[src/rtl/fetch_pkg.sv]
// rtl/fetch_pkg.sv - shared types and defaults for the instruction fetch sequencer
package fetch_pkg;

    localparam int TIMEOUT_CYCLES_DEFAULT = 64;

    typedef enum logic [2:0] {
        BOOT,
        REQ,
        WAIT_RESP,
        HOLD,
        DISCARD,
        HALT
    } fetch_state_t;

endpackage

[src/rtl/timeout_counter.sv]
// rtl/timeout_counter.sv - saturating wait counter with clear, enable and terminal-count flags
module timeout_counter #(
    parameter int MAX_COUNT = 64,
    localparam int W = $clog2(MAX_COUNT + 1)
) (
    input  logic clk,
    input  logic sync_rst_n,
    input  logic clear,
    input  logic enable,
    output logic tc,
    output logic at_max
);

    localparam logic [W-1:0] MAX_V  = W'(MAX_COUNT);
    localparam logic [W-1:0] LAST_V = W'(MAX_COUNT - 1);

    logic [W-1:0] count;

    always_ff @(posedge clk) begin
        if (!sync_rst_n || clear) begin
            count <= '0;
        end else if (enable && (count != MAX_V)) begin
            count <= count + 1'b1;
        end
    end

    // tc fires in the cycle whose increment lands on MAX_COUNT.
    assign tc     = enable && (count == LAST_V);
    assign at_max = (count == MAX_V);

endmodule

[src/rtl/fetch_sequencer.sv]
// rtl/fetch_sequencer.sv - instruction fetch control FSM with redirect, stall and request timeout
module fetch_sequencer
    import fetch_pkg::*;
#(
    parameter int TIMEOUT_CYCLES = TIMEOUT_CYCLES_DEFAULT
) (
    input  logic clk,
    input  logic sync_rst_n,
    input  logic stall_H,
    input  logic redirect_E,
    input  logic imem_req_ready,
    input  logic imem_resp_valid,
    output logic imem_req_valid,
    output logic enable_fetch_H,
    output logic flush_D,
    output logic instr_valid_F,
    output logic fetch_timeout
);

    fetch_state_t state, next_state;
    logic timeout_q;
    logic req_c, en_c, flush_c, iv_c;
    logic cnt_clear, cnt_en, cnt_tc, cnt_at_max, expire;

    always_ff @(posedge clk) begin
        if (!sync_rst_n) begin
            state     <= BOOT;
            timeout_q <= 1'b0;
        end else begin
            state <= next_state;
            if (next_state == HALT) begin
                timeout_q <= 1'b1;
            end
        end
    end

    // Counter restarts only when a request is accepted, not on redirect into DISCARD.
    assign cnt_clear = (state == REQ) && (next_state == WAIT_RESP);
    assign cnt_en    = ((state == WAIT_RESP) || (state == DISCARD)) && !imem_resp_valid;
    assign expire    = cnt_tc || cnt_at_max;

    timeout_counter #(
        .MAX_COUNT (TIMEOUT_CYCLES)
    ) u_timeout_counter (
        .clk        (clk),
        .sync_rst_n (sync_rst_n),
        .clear      (cnt_clear),
        .enable     (cnt_en),
        .tc         (cnt_tc),
        .at_max     (cnt_at_max)
    );

    always_comb begin
        next_state = state;
        req_c      = 1'b0;
        en_c       = 1'b0;
        flush_c    = 1'b0;
        iv_c       = 1'b0;
        case (state)
            BOOT: begin
                next_state = REQ;
            end
            REQ: begin
                if (redirect_E) begin
                    en_c    = 1'b1;
                    flush_c = 1'b1;
                end else if (!stall_H) begin
                    req_c = 1'b1;
                    if (imem_req_ready) begin
                        next_state = WAIT_RESP;
                    end
                end
            end
            WAIT_RESP: begin
                if (redirect_E) begin
                    en_c    = 1'b1;
                    flush_c = 1'b1;
                    if (imem_resp_valid) begin
                        next_state = REQ;
                    end else if (expire) begin
                        next_state = HALT;
                    end else begin
                        next_state = DISCARD;
                    end
                end else if (imem_resp_valid) begin
                    iv_c = 1'b1;
                    if (stall_H) begin
                        next_state = HOLD;
                    end else begin
                        en_c       = 1'b1;
                        next_state = REQ;
                    end
                end else if (expire) begin
                    next_state = HALT;
                end
            end
            HOLD: begin
                if (redirect_E) begin
                    en_c       = 1'b1;
                    flush_c    = 1'b1;
                    next_state = REQ;
                end else if (stall_H) begin
                    iv_c = 1'b1;
                end else begin
                    en_c       = 1'b1;
                    next_state = REQ;
                end
            end
            DISCARD: begin
                if (redirect_E) begin
                    en_c    = 1'b1;
                    flush_c = 1'b1;
                end
                if (imem_resp_valid) begin
                    next_state = REQ;
                end else if (expire) begin
                    next_state = HALT;
                end
            end
            HALT: begin
                next_state = HALT;
            end
            default: begin
                next_state = BOOT;
            end
        endcase
    end

    // Outputs are forced low whenever reset is asserted, even mid-request.
    assign imem_req_valid = sync_rst_n && req_c;
    assign enable_fetch_H = sync_rst_n && en_c;
    assign flush_D        = sync_rst_n && flush_c;
    assign instr_valid_F  = sync_rst_n && iv_c;
    assign fetch_timeout  = sync_rst_n && timeout_q;

endmodule

[config.mk]
export PLATFORM = ihp-sg13g2
export DESIGN_NAME = fetch_sequencer
export DESIGN_NICKNAME = d
export VERILOG_FILES = /design/src/rtl/fetch_pkg.sv /design/src/rtl/timeout_counter.sv /design/src/rtl/fetch_sequencer.sv
export SDC_FILE = /design/constraint.sdc
export NUM_CORES = 1
export LEC_CHECK = 0
export BUFFER_PORTS_ARGS = -buffer_cell sg13g2_buf_2
export CAP_MARGIN = 20
export CORE_AREA = 18 18 81 84
export DETAILED_ROUTE_END_ITERATION = 8
export DIE_AREA = 0 0 99 102
export SYNTH_ARGS = -nofsm -noshare
export SYNTH_HDL_FRONTEND = slang
export SYNTH_SLANG_ARGS = --single-unit
[constraint.sdc]
create_clock -name clk -period 0.95 [get_ports clk]
set_input_delay 0.19 -clock clk [delete_from_list [all_inputs] [get_ports clk]]
set_output_delay 0.19 -clock clk [all_outputs]
set_load 0.02 [all_outputs]
Word-level counts from Yosys, hierarchy flattened
Cells that the tools add are included.
{"block": "word_totals", "wordCells": 58, "ff_bits": 11}
{"block": "classes", "add_sub_neg": 1, "n_mux": 27, "n_reduce_logical": 17, "n_eq_ne": 10}
{"operator": "3-bit two-way mux", "n": 10}
{"operator": "3-bit case mux with 6 select lines", "n": 1}
{"operator": "1-bit two-way mux", "n": 13}
{"operator": "3-bit by 2-bit == test with 1-bit output (second input constant)", "n": 3}
{"operator": "3-bit == test (second input constant)", "n": 3}
{"operator": "1-bit logical AND", "n": 9}
{"operator": "7-bit by 1-bit adder with 7-bit output (second input constant)", "n": 1}
{"operator": "7-bit by 6-bit == test with 1-bit output (second input constant)", "n": 1}
{"operator": "7-bit == test (second input constant)", "n": 1}
{"operator": "7-bit != test (second input constant)", "n": 1}
{"operator": "4-bit OR reduction", "n": 1}
{"operator": "3-bit by 1-bit == test with 1-bit output (second input constant)", "n": 1}
{"operator": "3-bit logical NOT", "n": 1}
{"operator": "1-bit logical OR", "n": 3}
{"operator": "1-bit case mux with 3 select lines", "n": 1}
{"operator": "1-bit logical NOT", "n": 2}
{"operator": "2-bit two-way mux", "n": 1}
{"operator": "1-bit case mux with 2 select lines", "n": 1}
{"operator": "2-bit OR reduction", "n": 1}

Depth between registers and ports, before layout
Gate-level depths: netlist of run 1.
{"block": "depth", "word_depth": 12, "depth_mapped": 6, "ltp_nobuf": 5}

Hierarchy
Synthesis of run 1 repeated with hierarchy kept, for this count alone.
{"block": "hier_totals", "cells_unflattened": 83, "hier_area_um2": 1273.7}
{"mod": "timeout_counter", "n_inst": 1, "cells_each": 39, "area_each_um2": 675.0}
{"mod": "fetch_sequencer", "n_inst": 1, "cells_each": 44, "area_each_um2": 598.8}

Worst setup path after synthesis of run 1
Ideal clock, no wire load.
{"block": "synth_path", "path_kind": "flip-flop to flip-flop", "start": "register state[2]", "end": "register u_timeout_counter.count[6]", "setup_time_ns": 0.128, "arrival_ns": 0.889, "slack_ns": -0.067, "n_path_buf": 1, "path_stages_with_launch": 7, "path_cell_list": "dfrbpq_1 > buf_16 > xnor2_1 > nor2b_2 > nand4_1 > or3_1 > a21oi_1"}
{"block": "synth_via", "elab_chain_len": 12, "word_cells_on_any_way": 26}
{"item": "start: declaration", "line": "fetch_sequencer.sv:20", "text": "fetch_state_t state, next_state;"}
{"item": "start signal: assignment", "line": "fetch_sequencer.sv:30", "text": "state <= next_state;"}
{"item": "3-bit by 2-bit == test with 1-bit output / 3-bit == test (equally long branches)", "line": "fetch_sequencer.sv:39, fetch_sequencer.sv:59"}
{"item": "1-bit logical OR", "line": "fetch_sequencer.sv:39", "text": "assign cnt_en = ((state == WAIT_RESP) || (state == DISCARD)) && !imem_resp_valid;"}
{"item": "1-bit logical AND", "line": "fetch_sequencer.sv:39"}
{"item": "1-bit logical AND", "line": "timeout_counter.sv:28", "text": "assign tc = enable && (count == LAST_V);"}
{"item": "1-bit logical OR", "line": "fetch_sequencer.sv:40", "text": "assign expire = cnt_tc || cnt_at_max;"}
{"item": "3-bit two-way mux / 1-bit two-way mux (equally long branches)", "line": "fetch_sequencer.sv:93, fetch_sequencer.sv:116, fetch_sequencer.sv:80"}
{"item": "3-bit two-way mux, on equally long branches", "line": "fetch_sequencer.sv:85, fetch_sequencer.sv:78"}
{"item": "3-bit two-way mux", "line": "fetch_sequencer.sv:75", "text": "if (redirect_E) begin"}
{"item": "3-bit case mux with 6 select lines", "line": "fetch_sequencer.sv:59", "text": "case (state)"}
{"item": "3-bit by 2-bit == test with 1-bit output", "line": "fetch_sequencer.sv:38", "text": "assign cnt_clear = (state == REQ) && (next_state == WAIT_RESP);"}
{"item": "1-bit logical AND", "line": "fetch_sequencer.sv:38"}
{"item": "1-bit logical OR", "line": "timeout_counter.sv:20", "text": "if (!sync_rst_n || clear) begin"}
{"item": "end signal: assignment", "line": "timeout_counter.sv:23", "text": "count <= count + 1'b1;"}
{"item": "end: declaration", "line": "timeout_counter.sv:17", "text": "logic [W-1:0] count;"}
Parallel ways exist; a longest one is shown, timed or not.
A chain may end at the register's enable or synchronous reset.

Worst setup path after layout of run 1
{"block": "layout_path", "start": "register state[1]", "end": "output enable_fetch_H"}
{"block": "layout_via", "elab_chain_len": 4, "word_cells_on_any_way": 7}
{"item": "3-bit by 1-bit == test with 1-bit output / 3-bit == test (equally long branches)", "line": "fetch_sequencer.sv:59"}
{"item": "2-bit OR reduction (no source line)"}
{"item": "1-bit case mux with 3 select lines *", "line": "fetch_sequencer.sv:59"}
{"item": "1-bit logical AND *", "line": "fetch_sequencer.sv:131", "text": "assign enable_fetch_H = sync_rst_n && en_c;"}
{"item": "end: declaration", "line": "fetch_sequencer.sv:14", "text": "output logic enable_fetch_H,"}
Every way passes the cells marked *; elsewhere a longest branch is shown, timed or not.

==> flow_metrics.env, run 1 <==
export IMPL_synth_xor_area_share_pct=7.63
export IMPL_yosys_top_cells_count="dfrbpq_1, nor2_1, inv_1, nor3_1, o21ai_1"
export IMPL_drcViolationCount=0
export IMPL_n_antenna_cell=0
export IMPL_syn_area_per_cell_um2=14.8
export IMPL_n_tap_cell=0
export IMPL_setup_viol=14
export IMPL_fin_cells=147
export IMPL_cts_sinks=11
export IMPL_ys_ff_latch=11
export IMPL_dpl_instance_area_um2=1640
export IMPL_ctsHoldBuffers=0
export IMPL_synth_compound_area_share_pct=9.67
export IMPL_wl_metal3_um=1090
export IMPL_reg2reg_to="u_timeout_counter.count[4]"
export IMPL_worst_slew_pin_slew_ps=205
export IMPL_ant_nets=0
export IMPL_vdd_drop_max_mv=5.42
export IMPL_fin_skew_ps=4.37
export IMPL_die_h_um=102
export IMPL_synthMuxAreaShare_pct=0
export IMPL_setup_tns_ps=-1220
export IMPL_ios=11
export IMPL_grt_ovfl_total=0
export IMPL_hold_path_class="in -> reg"
export IMPL_critPathLaunch="state[1]"
export IMPL_layout_min_cycle_time_ps=1100
export IMPL_final_net_count=154
export IMPL_htreeDepth=1
export IMPL_multi_input_area_um2=777
export IMPL_grt_pass1_vias=743
export IMPL_synth_top_area_share_pct=40.5
export IMPL_track_usage_pct=3.88
export IMPL_yosys_cell_types_count=29
export IMPL_r2r_start="state[1]"
export IMPL_gp_congestion=0.441
export IMPL_timing_slew_headroom_pct=91.8
export IMPL_die_area_um2=10100
export IMPL_synth_seq_area_share_pct=40.5
export IMPL_hold_violations=0
export IMPL_cts_root_buf="buf_2"
export IMPL_dp_cells=133
export IMPL_crit_fanout=2
export IMPL_wl_um=2700
export IMPL_port_buffer_count=10
export IMPL_viasPerCell=5.10
export IMPL_p_leak_nw=138
export IMPL_start_util_pct=33.2
export IMPL_synth_comb_area_leader="simple AND/OR/NAND/NOR gates"
export IMPL_wl_metal2_um=1570
export IMPL_critPathLaunchType="flip-flop"
export IMPL_hpwl_um=1910
export IMPL_cts_tree="built"
export IMPL_synth_top_area_cell="dfrbpq_1"
export IMPL_antenna_found_initial=0
export IMPL_wl_per_cell_um=18.4
export IMPL_core_area_um2=4010
export IMPL_seqCellArea_um2=546
export IMPL_clockBufferDepth=2
export IMPL_cp_required_ps=760
export IMPL_die_x_um=99
export IMPL_drive_gt1_share_pct=31.3
export IMPL_syn_area_um2=1330
export IMPL_endpoint="enable_fetch_H"
export IMPL_maxCapViolations=0
export IMPL_fillers=262
export IMPL_failed_checks="negative setup slack"
export IMPL_grt_max_degree=8
export IMPL_drtPass1Iterations=4
export IMPL_r2r_slack_ps=-120
export IMPL_area_growth_pct=43.5
export IMPL_grt_pass1_wl_um=4360
export IMPL_power_per_cell_area_nw_per_um2=465
export IMPL_clk_latency_ps=160
export IMPL_pre_cts_ws_ps=-64.2
export IMPL_clkTransAtPathRegs_ps=70
export IMPL_design_area_um2=1910
export IMPL_synth_area_leaders="dfrbpq_1, nor2_1, xnor2_1"
export IMPL_worstSetupPathType="reg -> out"
export IMPL_worstHoldStart="sync_rst_n"
export IMPL_numCtsBuffers=3
export IMPL_synth_simple_area_share_pct=35.3
export IMPL_r2r_cells=7
export IMPL_arrival_ps=910
export IMPL_rsz0062_at_grt="yes"
export IMPL_drv_fanout=0
export IMPL_drv_slew=0
export IMPL_period_share_pct=116
export IMPL_rows=17
export IMPL_drt_iter0_markers=74
export IMPL_num_vias=749
export IMPL_metal4_wirelength_um=39
export IMPL_ys_dominant_reg_cell="dfrbpq_1"
export IMPL_outcome="finished, violations left"
export IMPL_end_kind="primary output"
export IMPL_yosysWarnings=1
export IMPL_syn_instance_count=90
export IMPL_fin_ws_ps=-152
export IMPL_max_freq_mhz=907
-- placed cells by master, fill, tap and decap left out, drive strengths merged, types with 5 or more instances in the layout --
cell and instances:
buf 48, nand2 5, nand3 5, nor3 6
o21ai 6, inv 7, nor2 12, dfrbpq 11
tiehi 11
-- critical path, stage by stage (launching register included) --
cell and delay, ps:
dfrbpq_2 220, buf_8 80, nor2_2 60, xnor2_1 90
and3_2 140, or2_1 90, buf_8 80
-- through the flow --
step	power, W	util (%)	hold WS (ps)
3_3_place_gp	0.000710	40.9	333
2_1_floorplan	0.000676	-	277
3_5_place_dp	0.000711	40.9	330
6_report	0.000888	47.6	254
4_1_cts	0.000892	46.2	246
5_1_grt	0.000925	47.6	242
-- kinds of logic after synthesis --
group / count (synthesis)
simple gates: 50
compound gates: 13
flops: 11
buf+inv: 8
xor+xnor: 7
other cells: 1
-- final cells by class --
cell class | instances | share of cell area [%]
clock buffer | 3 | 1.42
clock inverter | 1 | 0.285
tie | 11 | 4.18
multi-input combinational | 70 | 40.6
timing repair buffer | 45 | 22.9
inverter | 6 | 1.99
sequential | 11 | 28.6
-- registers in the layout, indices dropped and copies added, names as in the netlist --
name,flops
state,3
timeout_q,1
u_timeout_counter.count,7
-- worst min path at each step --
stage | endpoint | slack (ps) | cells past startpoint
6_report | state[2] | 250 | 3
5_1_grt | state[2] | 240 | 3
4_1_cts | state[2] | 250 | 3
3_5_place_dp | u_timeout_counter.count[5] | 330 | 2
3_3_place_gp | u_timeout_counter.count[5] | 330 | 2
2_1_floorplan | state[0] | 280 | 1
-- per-layer routing --
metal	track usage, %	share of wire (%)
Metal2	10.0	58
Metal3	5.91	40
Metal4	0	1.4
Metal5	0	0
-- power by group --
part / internal [W] / total, W / switching [W]
registers: 0.000626 / 0.000628 / 0.00000268
clock network: 0.0000663 / 0.000164 / 0.0000973
logic: 0.0000455 / 0.0000963 / 0.0000508
total: 0.000737 / 0.000888 / 0.000151
-- repair_timing --
item | 4_1_cts | 5_1_grt
gates resized for setup | 17 | 12
setup buffers | 9 | 3
endpoints found under the setup margin | 12 | 15
pin swaps | 8 | 7
cloned | 0 | 0
Note: power is estimated with default switching activity, not from simulation.
==> run 2, diff against run 1 <==
--- a/config.mk
+++ b/config.mk
@@ -6,7 +6,6 @@
 export NUM_CORES = 1
 export LEC_CHECK = 0
 export BUFFER_PORTS_ARGS = -buffer_cell sg13g2_buf_2
-export CAP_MARGIN = 20
 export CORE_AREA = 18 18 81 84
 export DETAILED_ROUTE_END_ITERATION = 8
 export DIE_AREA = 0 0 99 102
==> constraint.sdc (replaced) <==
create_clock -name clk -period 0.95 [get_ports clk]
set_input_delay 0 -clock clk [delete_from_list [all_inputs] [get_ports clk]]
set_output_delay 0 -clock clk [all_outputs]
set_load 0.02 [all_outputs]
==> flow_metrics.env, run 2 (synthesis results as in run 1) <==
export IMPL_period_share_pct=107
export IMPL_area_growth_pct=36.0
export IMPL_die_h_um=102
export IMPL_cp_slowest_cell="dfrbpq_2"
export IMPL_drv_fanout=0
export IMPL_htreeDepth=1
export IMPL_port_buffer_count=10
export IMPL_r2r_start="u_timeout_counter.count[1]"
export IMPL_end_kind="flip-flop"
export IMPL_worstSetupPathType="reg -> reg"
export IMPL_setup_tns_ps=-260
export IMPL_die_x_um=99
export IMPL_clkTransAtPathRegs_ps=70
export IMPL_crit_fanout=3
export IMPL_track_usage_pct=3.67
export IMPL_gp_congestion=0.441
export IMPL_drcViolationCount=0
export IMPL_grt_max_degree=8
export IMPL_critPathLaunchType="flip-flop"
export IMPL_grt_pass1_vias=727
export IMPL_failed_checks="negative setup slack"
export IMPL_most_common_layout_cells="buf_2, buf_1, tiehi"
export IMPL_power_per_cell_area_nw_per_um2=487
export IMPL_numCtsBuffers=3
export IMPL_arrival_ps=1080
export IMPL_p_leak_nw=144
export IMPL_cts_sinks=11
export IMPL_outcome="finished, violations left"
export IMPL_regMostFlops="u_timeout_counter.count"
export IMPL_hpwl_um=1900
export IMPL_cp_required_ps=1010
export IMPL_n_tap_cell=0
export IMPL_r2r_cells=5
export IMPL_largest_register_ff_count=7
export IMPL_r2r_slack_ps=-70
export IMPL_wl_um=2580
export IMPL_hold_path_class="in -> reg"
export IMPL_timing_slew_headroom_pct=91.9
export IMPL_reg2reg_to="timeout_q"
export IMPL_setup_viol=8
export IMPL_n_antenna_cell=0
export IMPL_drive_gt1_share_pct=32.4
export IMPL_critPathMaxStageDelay_ps=210
export IMPL_clockBufferDepth=2
export IMPL_metal4_wirelength_um=72
export IMPL_num_vias=742
export IMPL_maxCapViolations=0
export IMPL_hold_violations=0
export IMPL_worst_slew_pin_slew_ps=204
export IMPL_antenna_found_initial=0
export IMPL_grt_pass1_wl_um=4090
export IMPL_fin_skew_ps=3.17
export IMPL_rows=17
export IMPL_path_depth=5
export IMPL_fillers=259
export IMPL_rsz0062_at_grt="yes"
export IMPL_cts_tree="built"
export IMPL_endpoint="timeout_q"
export IMPL_start_util_pct=33.2
export IMPL_wl_metal3_um=1020
export IMPL_vdd_drop_max_mv=3.63
export IMPL_clk_latency_ps=170
export IMPL_cp_top_family="compound AO/OA/AOI/OAI gates"
export IMPL_drtPass1Iterations=4
export IMPL_critPathBufInv=0
export IMPL_critPathLaunch="u_timeout_counter.count[1]"
export IMPL_ios=11
export IMPL_die_area_um2=10100
export IMPL_ctsHoldBuffers=0
export IMPL_drv_slew=0
export IMPL_wl_per_cell_um=18.5
export IMPL_cp_cell_sequence="nand4_1 -> nor3_2 -> a221oi_1 -> o21ai_1 -> a21o_1"
export IMPL_reg_top3="u_timeout_counter.count x7, state x3, timeout_q x1"
export IMPL_grt_ovfl_total=0
export IMPL_layout_min_cycle_time_ps=1020
export IMPL_max_freq_mhz=982
export IMPL_fin_ws_ps=-68.4
export IMPL_final_net_count=146
export IMPL_core_area_um2=4010
export IMPL_ant_nets=0
export IMPL_cts_root_buf="buf_2"
export IMPL_pre_cts_ws_ps=-89.6
export IMPL_viasPerCell=5.34
export IMPL_drt_iter0_markers=47
export IMPL_wl_metal2_um=1490
[run 2: how the worst min path moves through the flow]
stage,from,endpoint,slack [ps],cells after the start
2_1_floorplan,stall_H,imem_req_valid,60,1
3_3_place_gp,sync_rst_n,state[0],200,2
3_5_place_dp,sync_rst_n,state[0],200,2
4_1_cts,sync_rst_n,state[0],20,2
5_1_grt,sync_rst_n,state[0],20,2
6_report,sync_rst_n,state[0],30,2
[run 2: cell type report]
type | instances | area (µm²) | area share (%)
clock buffers | 3 | 27.2 | 1.50
clock inverters | 1 | 5.44 | 0.301
flip-flops and latches | 11 | 552 | 30.5
inverters | 6 | 36.3 | 2.00
multi-input cells | 70 | 758 | 41.9
repair buffers | 37 | 352 | 19.4
tie cells | 11 | 79.8 | 4.41
[run 2: where the power goes]
group / internal, W / total, W / switching, W
combinational: 0.0000386 / 0.0000864 / 0.0000478
clock: 0.0000663 / 0.000166 / 0.0000993
sequential: 0.000626 / 0.000629 / 0.00000284
[run 2: stage by stage]
| step | hold WS [ps] | utilization (%) | area (µm²) | total power, W | std cells |
|---|---|---|---|---|---|
| after global routing | 18.1 | 45.2 | 1810 | 0.000916 | 139 |
| after CTS | 16.1 | 41.9 | 1680 | 0.000870 | 133 |
| after floorplan | 60.3 | - | 1410 | 0.000676 | 100 |
| final | 27.8 | 45.2 | 1810 | 0.000881 | 139 |
| after detailed placement | 200 | 39.8 | 1590 | 0.000705 | 127 |
| after global placement | 201 | 39.8 | 1590 | 0.000703 | 127 |
[run 2: routing by layer]
metal / vias up / part of all wire, % / track usage [%]
Metal5: - / 0 / 0
Metal4: 0 / 2.8 / 0
Metal3: 16 / 40 / 5.43
Metal2: 322 / 58 / 9.69
Metal1: 404 / - / -
[run 2: repair_timing]
| item | in CTS | in global routing |
|---|---|---|
| endpoints found under the hold margin | 0 | 0 |
| pin swaps | 7 | 8 |
| setup endpoints to repair | 10 | 15 |
| setup buffers | 2 | 7 |
| gates resized for setup | 8 | 22 |
==> run 3, diff against run 2 <==
--- a/config.mk
+++ b/config.mk
@@ -6,9 +6,9 @@
 export NUM_CORES = 1
 export LEC_CHECK = 0
 export BUFFER_PORTS_ARGS = -buffer_cell sg13g2_buf_2
-export CORE_AREA = 18 18 81 84
+export CORE_AREA = 24 24 87 90
 export DETAILED_ROUTE_END_ITERATION = 8
-export DIE_AREA = 0 0 99 102
+export DIE_AREA = 0 0 111 114
 export SYNTH_ARGS = -nofsm -noshare
 export SYNTH_HDL_FRONTEND = slang
 export SYNTH_SLANG_ARGS = --single-unit
==> flow_metrics.env, run 3 (synthesis results as in run 1) <==
export IMPL_htreeDepth=1
export IMPL_max_freq_mhz=965
export IMPL_clockBufferDepth=2
export IMPL_timing_slew_headroom_pct=93.0
export IMPL_drive_gt1_share_pct=32.6
export IMPL_end_kind="flip-flop"
export IMPL_numCtsBuffers=3
export IMPL_crit_fanout=2
export IMPL_clk_latency_ps=160
export IMPL_ctsHoldBuffers=0
export IMPL_n_antenna_cell=0
export IMPL_start_util_pct=35.0
export IMPL_grt_pass1_vias=694
export IMPL_rows=16
export IMPL_largest_register_ff_count=7
export IMPL_ios=11
export IMPL_maxCapViolations=0
export IMPL_rsz0062_at_grt="yes"
export IMPL_most_common_layout_cells="buf_1, buf_2, tiehi"
export IMPL_area_growth_pct=44.8
export IMPL_hold_violations=0
export IMPL_die_x_um=111
export IMPL_reg_top3="u_timeout_counter.count x7, state x3, timeout_q x1"
export IMPL_fin_util_pct=50.7
export IMPL_wl_um=2990
export IMPL_pre_cts_ws_ps=-91.5
export IMPL_p_leak_nw=128
export IMPL_critPathLaunchType="flip-flop"
export IMPL_wl_per_cell_um=20.8
export IMPL_worstSetupPathType="reg -> reg"
export IMPL_hpwl_um=1930
export IMPL_hold_path_class="in -> reg"
export IMPL_grt_max_degree=9
export IMPL_fillers=226
export IMPL_drtPass1Iterations=4
export IMPL_fin_skew_ps=1.04
export IMPL_die_h_um=114
export IMPL_grt_pass1_wl_um=4230
export IMPL_grt_ovfl_total=0
export IMPL_regMostFlops="u_timeout_counter.count"
export IMPL_layout_min_cycle_time_ps=1040
export IMPL_viasPerCell=5.47
export IMPL_setup_viol=10
export IMPL_critPathLaunch="u_timeout_counter.count[0]"
export IMPL_r2r_start="u_timeout_counter.count[0]"
export IMPL_track_usage_pct=3.09
export IMPL_dpl_instance_area_um2=1570
export IMPL_antenna_found_initial=0
export IMPL_clkTransAtPathRegs_ps=60
export IMPL_die_area_um2=12700
export IMPL_port_buffer_count=10
export IMPL_failed_checks="negative setup slack"
export IMPL_core_area_um2=3800
export IMPL_layout_commonest_cell="buf_1"
export IMPL_fin_ws_ps=-85.9
export IMPL_cts_root_buf="buf_2"
export IMPL_ant_nets=0
export IMPL_total_power_w=0.000882
export IMPL_arrival_ps=1090
export IMPL_cts_sinks=11
export IMPL_period_share_pct=109
export IMPL_fin_cells=144
export IMPL_drv_fanout=0
export IMPL_vdd_drop_max_mv=7.08
export IMPL_n_tap_cell=0
export IMPL_cts_tree="built"
export IMPL_num_vias=788
export IMPL_power_per_cell_area_nw_per_um2=457
export IMPL_outcome="finished, violations left"
export IMPL_gp_congestion=0.469
export IMPL_dp_cells=124
export IMPL_drt_iter0_markers=107
export IMPL_worstHoldStart="sync_rst_n"
export IMPL_worst_slew_pin_slew_ps=175
export IMPL_final_net_count=151
export IMPL_cp_required_ps=1000
export IMPL_drcViolationCount=0
export IMPL_drv_slew=0
export IMPL_design_area_um2=1930
==> run 3: repair_timing <==
item / in CTS / in global routing
gates resized for setup: 12 / 22
pin swaps: 12 / 11
setup buffers: 6 / 12
endpoints found under the setup margin: 12 / 14
==> run 3: final timing paths <==
check,to,slack (ps),cells after the start
worst max-delay path,timeout_q,-90,5
worst min-delay path,state[0],30,2
worst max register to register,timeout_q,-90,5
worst min register to register,u_timeout_counter.count[5],340,2
==> run 3: through the flow <==
step / TNS [ps] / hold slack (ps)
after global placement: -104 / 201
after detailed placement: -204 / 200
final: -428 / 33.5
after global routing: -1510 / 33.3
after CTS: -277 / 22.7
after floorplan: -29.1 / 60.3
==> run 3: metal layers <==
layer | GRT usage, % | vias to the layer above | wire [µm]
Metal4 | 0 | 0 | 109
Metal1 | - | 417 | -
Metal3 | 4.38 | 26 | 1050
Metal5 | 0 | - | 0
Metal2 | 8.56 | 345 | 1830
==> run 3: layout make-up <==
cell class	count	area, µm²	share of cell area, %
Timing Repair Buffer	42	455	23.6
Tie cell	11	79.8	4.14
Sequential cell	11	552	28.6
Clock buffer	3	27.2	1.41
Multi-Input combinational cell	70	775	40.2
Inverter	6	34.5	1.79
Clock inverter	1	5.44	0.282
==> run 3: report_power, final <==
part	internal, W	switching, W
clock	0.0000662	0.0000927
sequential	0.000627	0.00000243
combinational	0.0000422	0.0000510
==> run 3: critical path: stages, from the launching register on <==
cell and delay, ps:
dfrbpq_2 210, nand4_1 180, nor3_2 140, a221oi_1 130, o21ai_1 140, a21o_1 130
